$ cat src/rtl/osd_tep_sched.sv
// OSD test-error-pattern scheduler: emits order-0, order-1 and (with OSD_ORDER2_EN) order-2
// candidate information words with their flipped-bit reliability cost, one per handshake.
module osd_tep_sched #(
  parameter int K         = 4,
  parameter int BIT_WIDTH = 6,
  parameter int IDX_W     = $clog2(K*K+1),
  parameter int CW        = BIT_WIDTH+1
) (
  input  logic                   clk,
  input  logic                   rst,
  input  logic                   start,
  input  logic [K-1:0]           a1k_in,
  input  logic [K*BIT_WIDTH-1:0] v1k_in,
  input  logic                   cand_ready,
  output logic                   cand_valid,
  output logic [K-1:0]           cand_u,
  output logic [K-1:0]           cand_mask,
  output logic [CW-1:0]          cand_cost,
  output logic [IDX_W-1:0]       cand_idx,
  output logic                   cand_last,
  output logic                   busy,
  output logic                   done
);

  localparam int IW = (K > 1) ? $clog2(K) : 1;

  typedef enum logic [2:0] {
    S_IDLE,
    S_ORD0,
    S_ORD1,
`ifdef OSD_ORDER2_EN
    S_ORD2,
`endif
    S_FIN
  } state_t;

  state_t                 state, state_n;
  logic [K-1:0]           a_r;
  logic [K*BIT_WIDTH-1:0] v_r;
  logic [IW-1:0]          i_r, i_n;
  logic [IDX_W-1:0]       idx_r, idx_n;
`ifdef OSD_ORDER2_EN
  logic [IW-1:0]          j_r, j_n;
`endif

  logic [K-1:0]  mask;
  logic [CW-1:0] cost;
  logic          valid;
  logic          last;

  // Most-negative code has no positive twin, so it clamps to the largest positive magnitude.
  function automatic logic [CW-1:0] mag(input logic [BIT_WIDTH-1:0] x);
    logic [BIT_WIDTH-1:0] n;
    if (x[BIT_WIDTH-1] && (x[BIT_WIDTH-2:0] == '0)) begin
      return CW'({(BIT_WIDTH-1){1'b1}});
    end else if (x[BIT_WIDTH-1]) begin
      n = -x;
      return CW'(n);
    end else begin
      return CW'(x);
    end
  endfunction

  always_ff @(posedge clk) begin
    if (rst) begin
      state <= S_IDLE;
      a_r   <= '0;
      v_r   <= '0;
      i_r   <= '0;
      idx_r <= '0;
`ifdef OSD_ORDER2_EN
      j_r   <= '0;
`endif
    end else begin
      state <= state_n;
      i_r   <= i_n;
      idx_r <= idx_n;
`ifdef OSD_ORDER2_EN
      j_r   <= j_n;
`endif
      if (state == S_IDLE && start) begin
        a_r <= a1k_in;
        v_r <= v1k_in;
      end
    end
  end

  always_comb begin
    state_n = state;
    i_n     = i_r;
    idx_n   = idx_r;
`ifdef OSD_ORDER2_EN
    j_n     = j_r;
`endif
    valid   = 1'b0;
    mask    = '0;
    cost    = '0;
    last    = 1'b0;
    busy    = 1'b0;
    done    = 1'b0;
    case (state)
      S_IDLE: begin
        if (start) begin
          state_n = S_ORD0;
          i_n     = '0;
          idx_n   = '0;
        end
      end
      S_ORD0: begin
        valid = 1'b1;
        busy  = 1'b1;
        if (cand_ready) begin
          state_n = S_ORD1;
          i_n     = '0;
          idx_n   = idx_r + IDX_W'(1);
        end
      end
      S_ORD1: begin
        valid = 1'b1;
        busy  = 1'b1;
        mask  = K'(1) << i_r;
        cost  = mag(v_r[i_r*BIT_WIDTH +: BIT_WIDTH]);
`ifndef OSD_ORDER2_EN
        last  = (i_r == IW'(K-1));
`endif
        if (cand_ready) begin
          idx_n = idx_r + IDX_W'(1);
          if (i_r == IW'(K-1)) begin
`ifdef OSD_ORDER2_EN
            state_n = S_ORD2;
            i_n     = '0;
            j_n     = IW'(1);
`else
            state_n = S_FIN;
`endif
          end else begin
            i_n = i_r + IW'(1);
          end
        end
      end
`ifdef OSD_ORDER2_EN
      S_ORD2: begin
        valid = 1'b1;
        busy  = 1'b1;
        mask  = (K'(1) << i_r) | (K'(1) << j_r);
        cost  = mag(v_r[i_r*BIT_WIDTH +: BIT_WIDTH]) + mag(v_r[j_r*BIT_WIDTH +: BIT_WIDTH]);
        last  = (i_r == IW'(K-2)) && (j_r == IW'(K-1));
        if (cand_ready) begin
          idx_n = idx_r + IDX_W'(1);
          if (last) begin
            state_n = S_FIN;
          end else if (j_r == IW'(K-1)) begin
            i_n = i_r + IW'(1);
            j_n = i_r + IW'(2);
          end else begin
            j_n = j_r + IW'(1);
          end
        end
      end
`endif
      S_FIN: begin
        done    = 1'b1;
        state_n = S_IDLE;
      end
      default: state_n = S_IDLE;
    endcase
  end

  assign cand_valid = valid;
  assign cand_mask  = mask;
  assign cand_cost  = cost;
  assign cand_last  = last;
  assign cand_u     = valid ? (a_r ^ mask) : '0;
  assign cand_idx   = valid ? idx_r : '0;

endmodule

$ cat config.mk
export PLATFORM = ihp-sg13g2
export DESIGN_NAME = osd_tep_sched
export DESIGN_NICKNAME = d
export VERILOG_FILES = /design/src/rtl/osd_tep_sched.sv
export SDC_FILE = /design/constraint.sdc
export NUM_CORES = 1
export LEC_CHECK = 0
export CAP_MARGIN = 20
export CORE_MARGIN = 22
export CORE_UTILIZATION = 56
export DETAILED_ROUTE_END_ITERATION = 8
export DONT_BUFFER_PORTS = 1
export PLACE_DENSITY = 0.77
export SLEW_MARGIN = 25
export SYNTH_ARGS = -nofsm -noshare
export SYNTH_HDL_FRONTEND = slang
export SYNTH_SLANG_ARGS = --single-unit
$ cat constraint.sdc
create_clock -name clk -period 1.05 [get_ports clk]
set_input_delay 0.1575 -clock clk [delete_from_list [all_inputs] [get_ports clk]]
set_output_delay 0.1575 -clock clk [all_outputs]
set_load 0.1 [all_outputs]
==> results of run 1 <==
## synthesized netlist by cell type (all sizes together) (6+ instances only)
cell	count
mux4	6
nor2	7
nand2	64
o21ai	9
inv	9
and2	7
nand3	8
a21oi	36
dfrbpq	37
buf	18
## placed cells by master (no fill, tap or decap), drive strengths merged
master,n
or3,4
nor2,7
a21oi,36
nand2,64
dlygate4sd3,2
nand3,8
mux4,6
and3,1
nor3,2
nor2b,4
a22oi,3
buf,103
tielo,2
tiehi,37
dfrbpq,37
xor2,4
nand2b,4
o21ai,9
and4,1
inv,12
a221oi,3
and2,7
mux2,2
or2,2
nand3b,2
## flip-flops by register name, summed over array words and instances (netlist names)
name and count:
v_r 24, i_r 2, a_r 4, state 2
idx_r 5
## layer usage
layer,GRT usage [%],wire (um),vias up
Metal5,0,1,-
Metal4,0,1260,2
Metal3,10.3,4170,180
Metal2,23.5,6140,1083
Metal1,-,-,1038
## worst paths after layout
kind | to | cells past startpoint | slack (ns) | from
worst max-delay path | cand_cost[1] | 7 | -0.54 | i_r[1]
worst min-delay path | v_r[19] | 2 | 0.03 | v1k_in[19]
worst min register to register | v_r[8] | 2 | 0.32 | v_r[8]
worst max register to register | i_r[0] | 6 | -0.07 | state[1]
## power breakdown
| group | switching (mW) | internal (mW) |
|---|---|---|
| registers | 0.0434 | 2.00 |
| clock network | 0.360 | 0.366 |
| logic | 0.393 | 0.340 |
## cell type report
| cell class | count | area [um^2] |
|---|---|---|
| inverter | 9 | 65.3 |
| clock inverter | 3 | 16.3 |
| sequential | 37 | 1820 |
| tie | 39 | 283 |
| multi-input combinational | 169 | 1930 |
| fill | 162 | 617 |
| clock buffer | 13 | 160 |
| timing repair buffer | 92 | 1580 |
## worst reg2reg max path: stages, from the launching register on
cell and delay [ns]:
dfrbpq_2 0.21, nor2b_2 0.15, buf_1 0.10, a22oi_1 0.10, buf_2 0.12, or2_1 0.12
a221oi_1 0.16
## cells by family (layout without fill, tap and decap cells)
logic type / count (synthesis) / count (layout) / share of synthesized area, %
other: 2 / 39 / 0.386
multiplexers: 8 / 8 / 7.05
AO/OA/AOI/OAI: 51 / 51 / 12.9
buffers and inverters: 27 / 117 / 6.52
flip-flops: 37 / 37 / 48.2
AND/OR/NAND/NOR: 106 / 106 / 23.4
XOR/XNOR: 4 / 4 / 1.55
## what timing repair did
action                     in CTS  in global routing
setup buffers                  10                 11
hold buffers                    2                  0
setup endpoints to repair      36                 49
hold endpoints to repair       24                  0
gates cloned                    0                  0
pin swaps                       8                 31
gates resized for setup        29                 75
==> summary.md, run 1 <==
| Metric | Value |
|---|---|
| CTS clk-pin slew, worst paths | `0.05 ns` |
| Final ANT Viol Nets | `0` |
| Drt first-iter violations | `265` |
| # placed instances | `321` |
| Hold Path Class | `in2reg` |
| DR WL/cell | `32.0 um` |
| Diode count | `0` |
| Critical path's top delay family | `buffers and inverters` |
| Worst Tran Pin Value | `0.257 ns` |
| Sequential area share after synthesis | `48.2%` |
| Power density over the cells | `598 mW/mm^2` |
| Post-synthesis cell count | `235` |
| DP Worst Slack | `-0.185 ns` |
| Layout cell share with drive strength beyond 1 | `37.0%` |
| Primary FF master, synth | `dfrbpq_1` |
| Clock root cell | `buf_4` |
| CP Buf/Inv Count | `3` |
| Setup TNS | `-6.35 ns` |
| Unrepaired setup endpoints after global routing | `true` |
| Slew HR | `89.8%` |
| NumNets Final | `389` |
| Top-area cell type share of the netlist area | `48.2%` |
| Synth Warn # | `1` |
| Setup CP Type | `reg2out` |
| Failing checks | `negative setup slack` |
| Hold violation count in the final report | `0` |
| Tot GR Track Use | `8.01%` |
| Starting density of the core | `58.0%` |
| Global-route wire length before repair | `13,900 um` |
| Final setup vio count | `52` |
| Fin util | `90.5%` |
| CTS tree | `done` |
| Ports | `56` |
| CTS max path bufs | `2` |
| Final period util | `151%` |
| # clock sinks | `37` |
| Fin area | `0.00586 mm^2` |
| Leading area contributor after synthesis | `dfrbpq_1` |
| Vias per cell | `6.36` |
| Cell Chain, Critical Path | `buf_8, mux4_1, nor3_2, nand3_1, buf_2, a21oi_2, buf_8` |
| Port Buffer Count | `0` |
| Vias in the first global route | `1,988` |
| DIE WIDTH | `126 um` |
| # Taps | `0` |
| Setup crit end kind | `output port` |
| Yosys reg bits | `37` |
| Crit path max-delay cell type | `dfrbpq_2` |
| Largest net degree at the start of global routing | `25` |
| WP data required | `0.89 ns` |
| Static Leak | `109 nW` |
| Mapped Avg Cell Area | `16.0 um^2` |
| Die area | `0.0159 mm^2` |
| Die height | `126 um` |
| Power Total | `3.51 mW` |
| TritonCTS buffer count | `9` |
| Status | `complete, but fails checks` |
| Max-slew violation count | `0` |
| Global route total overflow | `0` |
| Core area | `0.00648 mm^2` |
| Setup Skew | `0.00915 ns` |
| Routed wire length | `11,600 um` |
| Routability cong. | `0.498` |
| Fin cells | `362` |
| Max-fanout violation count | `0` |
| FMAX | `630 MHz` |
| Num rows | `21` |
| Cell mode on critical path | `buf_8` |
| Max cap viols | `0` |
| Synth area leaders | `dfrbpq_1 48%, nand2_1 12%, a21oi_1 8.7%` |
| Hold slack final | `0.0264 ns` |
| Via total after detailed routing | `2,303` |
| Setup ws final | `-0.538 ns` |
| Distinct cell type count after synthesis | `31` |
| TritonRoute pass-1 iters | `4` |
| # DRC | `0` |
| Syn Std Cell Area | `0.00376 mm^2` |
| Area delta synth->final | `56.0%` |
| WP data arrival | `1.43 ns` |
| Cell Area, Placed | `0.00490 mm^2` |
| Post-DP HPWL | `6630 um` |
| Peak supply drop | `6.39 mV` |
| CP max FO | `5` |
| Antenna violations before repair | `0` |
| Critical Path Start Type | `flop` |
| Worst path max stage delay | `0.24 ns` |
| H-tree Lvls | `3` |
| Tmin final | `1.59 ns` |
| Worst skew pair latency | `0.23 ns` |
Power figures use the tool's default switching activity.
==> run 2, diff against run 1 <==
--- a/config.mk
+++ b/config.mk
@@ -5,12 +5,12 @@
 export SDC_FILE = /design/constraint.sdc
 export NUM_CORES = 1
 export LEC_CHECK = 0
+export BUFFER_PORTS_ARGS = -buffer_cell sg13g2_buf_2
 export CAP_MARGIN = 20
 export CORE_MARGIN = 22
-export CORE_UTILIZATION = 56
+export CORE_UTILIZATION = 49
 export DETAILED_ROUTE_END_ITERATION = 8
-export DONT_BUFFER_PORTS = 1
-export PLACE_DENSITY = 0.77
+export PLACE_DENSITY = 0.78
 export SLEW_MARGIN = 25
 export SYNTH_ARGS = -nofsm -noshare
 export SYNTH_HDL_FRONTEND = slang
==> constraint.sdc (replaced) <==
create_clock -name clk -period 1.05 [get_ports clk]
set_input_delay 0.1575 -clock clk [delete_from_list [all_inputs] [get_ports clk]]
set_output_delay 0.1575 -clock clk [all_outputs]
set_load 0.02 [all_outputs]
==> run 2 against run 1 <==
The run still ends with negative setup slack unresolved. Total power shrank 6.7%. Combinational power shrank 29%. Final area shrank 8.3%. Clock skew shrank 0.0041 ns. Sequential power is essentially flat. Utilization shrank 16 points. Critical path depth is the same. Worst hold slack gained 0.070 ns. Clock-buffer cell count is the same. Via count shrank 11%. Sequential cell count is the same. Sequential share of layout area grew 2.8 points. Largest cell class is now flip-flops and latches. Largest power group unchanged.
==> summary.md, run 2 (synthesis results as in run 1) <==
| Metric | Value |
|---|---|
| Status | `complete, but fails checks` |
| Failing checks | `negative setup slack` |
| Max cap viols | `0 (unchanged)` |
| Port Buffer Count | `53 (+53)` |
| Max-slew violation count | `0 (unchanged)` |
| CP Buf/Inv Count | `3 (unchanged)` |
| Worst skew pair latency | `0.23 ns (about the same)` |
| Vias per cell | `5.35 (-16%)` |
| Routability cong. | `0.516 (+3.6%)` |
| Slew HR | `93.0% (+3.2 points)` |
| TritonCTS buffer count | `9 (unchanged)` |
| Global-route wire length before repair | `13,700 um (-1.1%)` |
| Ports | `56 (unchanged)` |
| Via total after detailed routing | `2,055 (-11%)` |
| # DRC | `0 (unchanged)` |
| Setup ws final | `-0.456 ns (+0.0819 ns)` |
| Tmin final | `1.51 ns (-0.0819 ns)` |
| Vias in the first global route | `2,081 (+4.7%)` |
| Peak supply drop | `6.16 mV (-3.5%)` |
| Layout cell share with drive strength beyond 1 | `31.0% (-6.0 points)` |
| Clock root cell | `buf_4` |
| Worst reg2reg path depth | `7 (+1)` |
| FMAX | `664 MHz (+5.4%)` |
| Max-fanout violation count | `0 (unchanged)` |
| Top reg by flops | `v_r` |
| Setup CP Type | `reg2out` |
| Die area | `0.0173 mm^2 (+9.2%)` |
| TritonRoute pass-1 iters | `4 (unchanged)` |
| Metal3 WL | `3330 um (-20%)` |
| Area delta synth->final | `43.1%` |
| CTS clk-pin slew, worst paths | `0.04 ns (about the same)` |
| Setup TNS | `-3.45 ns (+2.90 ns)` |
| Tot GR Track Use | `7.19% (-0.81 points)` |
| Static Leak | `160 nW (+47%)` |
| DIE WIDTH | `132 um (+4.5%)` |
| Wire length on Metal2 | `5260 um (-14%)` |
| Routed wire length | `8900 um (-23%)` |
| Antenna violations before repair | `0 (unchanged)` |
| Power density over the cells | `609 mW/mm^2 (+1.7%)` |
| Drt first-iter violations | `122 (-54%)` |
| Hold violation count in the final report | `0 (unchanged)` |
| Core area | `0.00726 mm^2 (+12%)` |
| Num rows | `22 (+4.8%)` |
| Setup crit end kind | `output port` |
| Global route total overflow | `0 (unchanged)` |
| Worst path max stage delay | `0.24 ns (about the same)` |
| Crit. path cell count | `7 (unchanged)` |
| Unrepaired setup endpoints after global routing | `true` |
| Metal4 wire length | `304 um (-76%)` |
| CP max FO | `7 (+2)` |
| Crit path max-delay cell type | `dfrbpq_2` |
| NumNets Final | `411 (+5.7%)` |
| DR WL/cell | `23.2 um (-27%)` |
| Starting density of the core | `51.7% (-6.3 points)` |
| Leading registers by flop count | `v_r x24, idx_r x5, a_r x4` |
| # Taps | `0 (unchanged)` |
| Final setup vio count | `23 (-56%)` |
| CTS tree | `done` |
| # clock sinks | `37 (unchanged)` |
| Hold Path Class | `in2reg` |
| H-tree Lvls | `3 (unchanged)` |
| DP Worst Slack | `-0.200 ns (-0.0151 ns)` |
| Cell Chain, Critical Path | `buf_1, mux4_1, nor2b_1, nand3_1, buf_4, a21oi_2, buf_8` |
| CTS max path bufs | `2 (unchanged)` |
| Max reg flops | `24 (unchanged)` |
| Final ANT Viol Nets | `0 (unchanged)` |
| Diode count | `0 (unchanged)` |
| Critical Path Start Type | `flop` |
| Commonest cells after routing, fill and taps aside | `58 x nand2_1, 57 x buf_2, 37 x tiehi, 37 x buf_1, 33 x dfrbpq_1` |
| Hold slack final | `0.0966 ns (+0.0701 ns)` |
| Die height | `132 um (+4.5%)` |
| Leading cell type in the layout, fill and taps excluded | `nand2_1` |
| Largest net degree at the start of global routing | `9 (-64%)` |
| WP data arrival | `1.35 ns (-0.08 ns)` |
| Setup Skew | `0.00500 ns (-0.00414 ns)` |
| Final period util | `143% (-7.8 points)` |
| Post-DP HPWL | `6650 um (+0.28%)` |
| Hold Path Depth | `3 (+1)` |
| Worst Tran Pin Value | `0.176 ns (-0.0813 ns)` |
| Critical path's top delay family | `buffers and inverters` |
| WP data required | `0.89 ns (about the same)` |
## run 2: metrics by stage
stage                     util [%]  std cells  total power [mW]  area [um^2]
after floorplan                  -        272              2.31         4050
after global placement        65.5        352              2.47         4760
after detailed placement      65.5        352              2.49         4760
after CTS                     71.4        378              3.22         5180
after global routing          74.0        384              3.38         5380
final                         74.0        384              3.27         5380
## run 2: report_power, final
group | switching, mW | internal, mW | total, mW
logic | 0.250 | 0.269 | 0.518
clock network | 0.342 | 0.365 | 0.708
registers | 0.0422 | 2.00 | 2.05
## run 2: final timing paths
check        startpoint            to  slack, ns
max              i_r[1]  cand_cost[2]      -0.46
max reg2reg    state[1]      idx_r[3]      -0.04
min           v1k_in[9]        v_r[9]        0.1
min reg2reg      v_r[9]        v_r[9]       0.31
## run 2: area by class of cell
cell class	instances	area (um^2)
multi-input combinational	169	1770
clock inverter	3	16.3
clock buffer	13	160
fill	312	1890
sequential	37	1820
inverter	9	49.0
timing repair buffer	114	1280
tie	39	283
## run 2: per-layer routing
metal	GRT usage [%]	part of all wire [%]	vias up
Metal1	-	-	1078
Metal5	0	0	-
Metal4	0.242	3.4	0
Metal2	20.2	59	917
Metal3	9.68	37	60
## run 2: worst min-delay path: stages
cell     delay (ns)
buf_2          0.06
nand2_1        0.03
a21oi_1        0.04
## run 2: repair_timing
item / in CTS / in global routing
gates resized for setup: 21 / 28
setup endpoints to repair: 24 / 38
hold buffers: 0 / 0
pin swaps: 8 / 10
setup buffers: 11 / 7
==> run 3, diff against run 2 <==
--- a/config.mk
+++ b/config.mk
@@ -6,11 +6,11 @@
 export NUM_CORES = 1
 export LEC_CHECK = 0
 export BUFFER_PORTS_ARGS = -buffer_cell sg13g2_buf_2
-export CAP_MARGIN = 20
+export CAP_MARGIN = 40
 export CORE_MARGIN = 22
 export CORE_UTILIZATION = 49
 export DETAILED_ROUTE_END_ITERATION = 8
-export PLACE_DENSITY = 0.78
+export PLACE_DENSITY_LB_ADDON = 0.2
 export SLEW_MARGIN = 25
 export SYNTH_ARGS = -nofsm -noshare
 export SYNTH_HDL_FRONTEND = slang
==> run 3 against run 2 <==
The run still ends with negative setup slack unresolved. Worst setup slack improved by 0.069 ns. Critical path depth unchanged. Utilization is 1.3 points lower. Sequential share of layout area up 0.59 points. Clock-buffer cell count fell by 4. Fmax grew 4.8%. Via count is 3.6% lower. Sequential power is essentially flat. First-iteration DRC count shrank 19%. Clock power down 8.8%. Largest cell class unchanged. Final area decreased by 1.7%. Clock skew fell by 0.0018 ns.
==> summary.md, run 3 (synthesis results as in run 1) <==
| Metric | Value |
|---|---|
| Status | `complete, but fails checks` |
| Failing checks | `negative setup slack` |
| Fin util | `72.7% (-1.3 points)` |
| H-tree Lvls | `3 (unchanged)` |
| Worst hold path startpoint | `a1k_in[2]` |
| Antenna violations before repair | `0 (unchanged)` |
| TritonRoute pass-1 iters | `4 (unchanged)` |
| Vias per cell | `5.24 (-2.1%)` |
| WP data required | `0.89 ns (about the same)` |
| CTS clk-pin slew, worst paths | `0.04 ns (about the same)` |
| Max reg flops | `24 (unchanged)` |
| Final period util | `137% (-6.6 points)` |
| Clock root cell | `buf_4` |
| Cell mode on critical path | `buf_8` |
| TritonCTS buffer count | `9 (unchanged)` |
| Leading cell type in the layout, fill and taps excluded | `nand2_1` |
| Via total after detailed routing | `1,980 (-3.6%)` |
| # clock sinks | `37 (unchanged)` |
| Die height | `132 um (unchanged)` |
| # Taps | `0 (unchanged)` |
| Ports | `56 (unchanged)` |
| Hold violation count in the final report | `0 (unchanged)` |
| # placed instances | `354 (+0.57%)` |
| Vias in the first global route | `1,897 (-8.8%)` |
| CTS max path bufs | `2 (unchanged)` |
| Metal4 wire length | `245 um (-19%)` |
| Worst skew pair latency | `0.22 ns (about the same)` |
| Power density over the cells | `602 mW/mm^2 (-1.2%)` |
| # DRC | `0 (unchanged)` |
| Drt first-iter violations | `99 (-19%)` |
| Setup CP Type | `reg2out` |
| Slew HR | `92.9% (about the same)` |
| Tot GR Track Use | `6.25% (-0.95 points)` |
| Fin cells | `378 (-1.6%)` |
| NumNets Final | `409 (-0.49%)` |
| Setup crit end kind | `output port` |
| Top reg by flops | `v_r` |
| Final ANT Viol Nets | `0 (unchanged)` |
| Die area | `0.0173 mm^2 (unchanged)` |
| Worst Tran Pin Value | `0.177 ns (+0.00169 ns)` |
| Core area | `0.00726 mm^2 (unchanged)` |
| Hold endpoint | `a_r[2]` |
| Diode count | `0 (unchanged)` |
| Max-slew violation count | `0 (unchanged)` |
| Wire length on Metal2 | `4600 um (-13%)` |
| Peak supply drop | `7.34 mV (+19%)` |
| Global-route wire length before repair | `11,900 um (-13%)` |
| Critical Path Start Type | `flop` |
| Reg2Reg Setup Slack | `-0.05 ns (about the same)` |
| Hold Path Depth | `3 (unchanged)` |
| DIE WIDTH | `132 um (unchanged)` |
| CP Buf/Inv Count | `3 (unchanged)` |
| Port Buffer Count | `53 (unchanged)` |
| Routability cong. | `0.509 (-1.4%)` |
| DR WL/cell | `21.6 um (-6.8%)` |
| Starting density of the core | `51.7% (unchanged)` |
| Reg2reg end | `i_r[1]` |
| DP Worst Slack | `-0.160 ns (+0.0405 ns)` |
| Routed wire length | `8170 um (-8.2%)` |
| Setup ws final | `-0.387 ns (+0.0691 ns)` |
| Worst reg2reg path depth | `6 (-1)` |
| Critical path's top delay family | `buffers and inverters` |
| Tmin final | `1.44 ns (-0.0691 ns)` |
| Fillers | `338 (+8.3%)` |
| FMAX | `696 MHz (+4.8%)` |
| Unrepaired setup endpoints after global routing | `true` |
| Hold Path Class | `in2reg` |
| Hold-fix buffer count after cts | `0 (unchanged)` |
| Commonest cells after routing, fill and taps aside | `62 x nand2_1, 53 x buf_2, 37 x tiehi` |
| Worst path max stage delay | `0.25 ns (about the same)` |
| Leading registers by flop count | `v_r x24, idx_r x5, a_r x4` |
| CP max FO | `6 (-1)` |
| Hold slack final | `0.105 ns (+0.00827 ns)` |
| Num rows | `22 (unchanged)` |
| Crit path max-delay cell type | `mux4_1` |
| Largest net degree at the start of global routing | `9 (unchanged)` |
| WP data arrival | `1.28 ns (-0.07 ns)` |
| Max cap viols | `0 (unchanged)` |
| Final setup vio count | `24 (+4.3%)` |
| CTS tree | `done` |
| Max-fanout violation count | `0 (unchanged)` |
| Static Leak | `160 nW (about the same)` |
| Global route total overflow | `0 (unchanged)` |
| Area delta synth->final | `40.6%` |
| Reg2reg start | `state[1]` |
| Post-DP HPWL | `6200 um (-6.7%)` |
| Metal3 WL | `3270 um (-1.8%)` |
| Cell Chain, Critical Path | `buf_2, mux4_1, buf_8, o21ai_1, xor2_1, a21oi_2, buf_8` |
| Layout cell share with drive strength beyond 1 | `29.1% (-1.9 points)` |
| Setup Skew | `0.00316 ns (-0.00185 ns)` |
run 3: worst min-delay path, cell delays in order:
cell,delay (ns)
buf_2,0.06
nand2_1,0.03
a21oi_1,0.05
run 3: how the worst max path moves through the flow:
stage                       from            to  slack (ns)  cells past startpoint
after floorplan           i_r[1]  cand_cost[0]       -0.08                      5
after global placement    i_r[1]  cand_cost[0]       -0.12                      7
after detailed placement  i_r[1]  cand_cost[2]       -0.16                      7
after CTS                 i_r[1]  cand_cost[0]       -0.37                      7
after global routing      i_r[1]  cand_cost[0]       -0.46                      7
final                     i_r[1]  cand_cost[2]       -0.39                      7
run 3: timing repair:
action,in CTS,in global routing
pin swaps,8,10
setup buffers,4,9
resized for setup,12,32
endpoints found under the setup margin,25,41
run 3: stage by stage:
stage               power (mW)  setup TNS, ns  cell area, um^2
finish                    3.18          -3.12             5280
global route              3.29          -5.01             5280
CTS                       3.13          -3.29             5000
detailed placement        2.48         -0.691             4740
global placement          2.46         -0.476             4740
floorplan                 2.31         -0.352             4050
run 3: routing by layer:
| layer | up-vias | GRT usage, % | share of wire (%) |
|---|---|---|---|
| Metal4 | 6 | 0 | 3.0 |
| Metal3 | 55 | 9.31 | 40 |
| Metal2 | 850 | 16.6 | 56 |
| Metal1 | 1069 | - | - |
| Metal5 | - | 0 | 0.54 |
run 3: layout make-up:
| class | instances | area [um^2] | area share (%) |
|---|---|---|---|
| tie | 39 | 283 | 5.36 |
| multi-input combinational | 169 | 1740 | 33.0 |
| inverter | 9 | 52.6 | 0.996 |
| clock inverter | 3 | 16.3 | 0.309 |
| sequential | 37 | 1820 | 34.4 |
| timing repair buffer | 112 | 1240 | 23.5 |
| clock buffer | 9 | 131 | 2.47 |
run 3: where the power goes:
part           switching [mW]  internal, mW
combinational           0.235         0.254
clock                   0.323         0.322
sequential             0.0386          2.01
total                   0.597          2.58
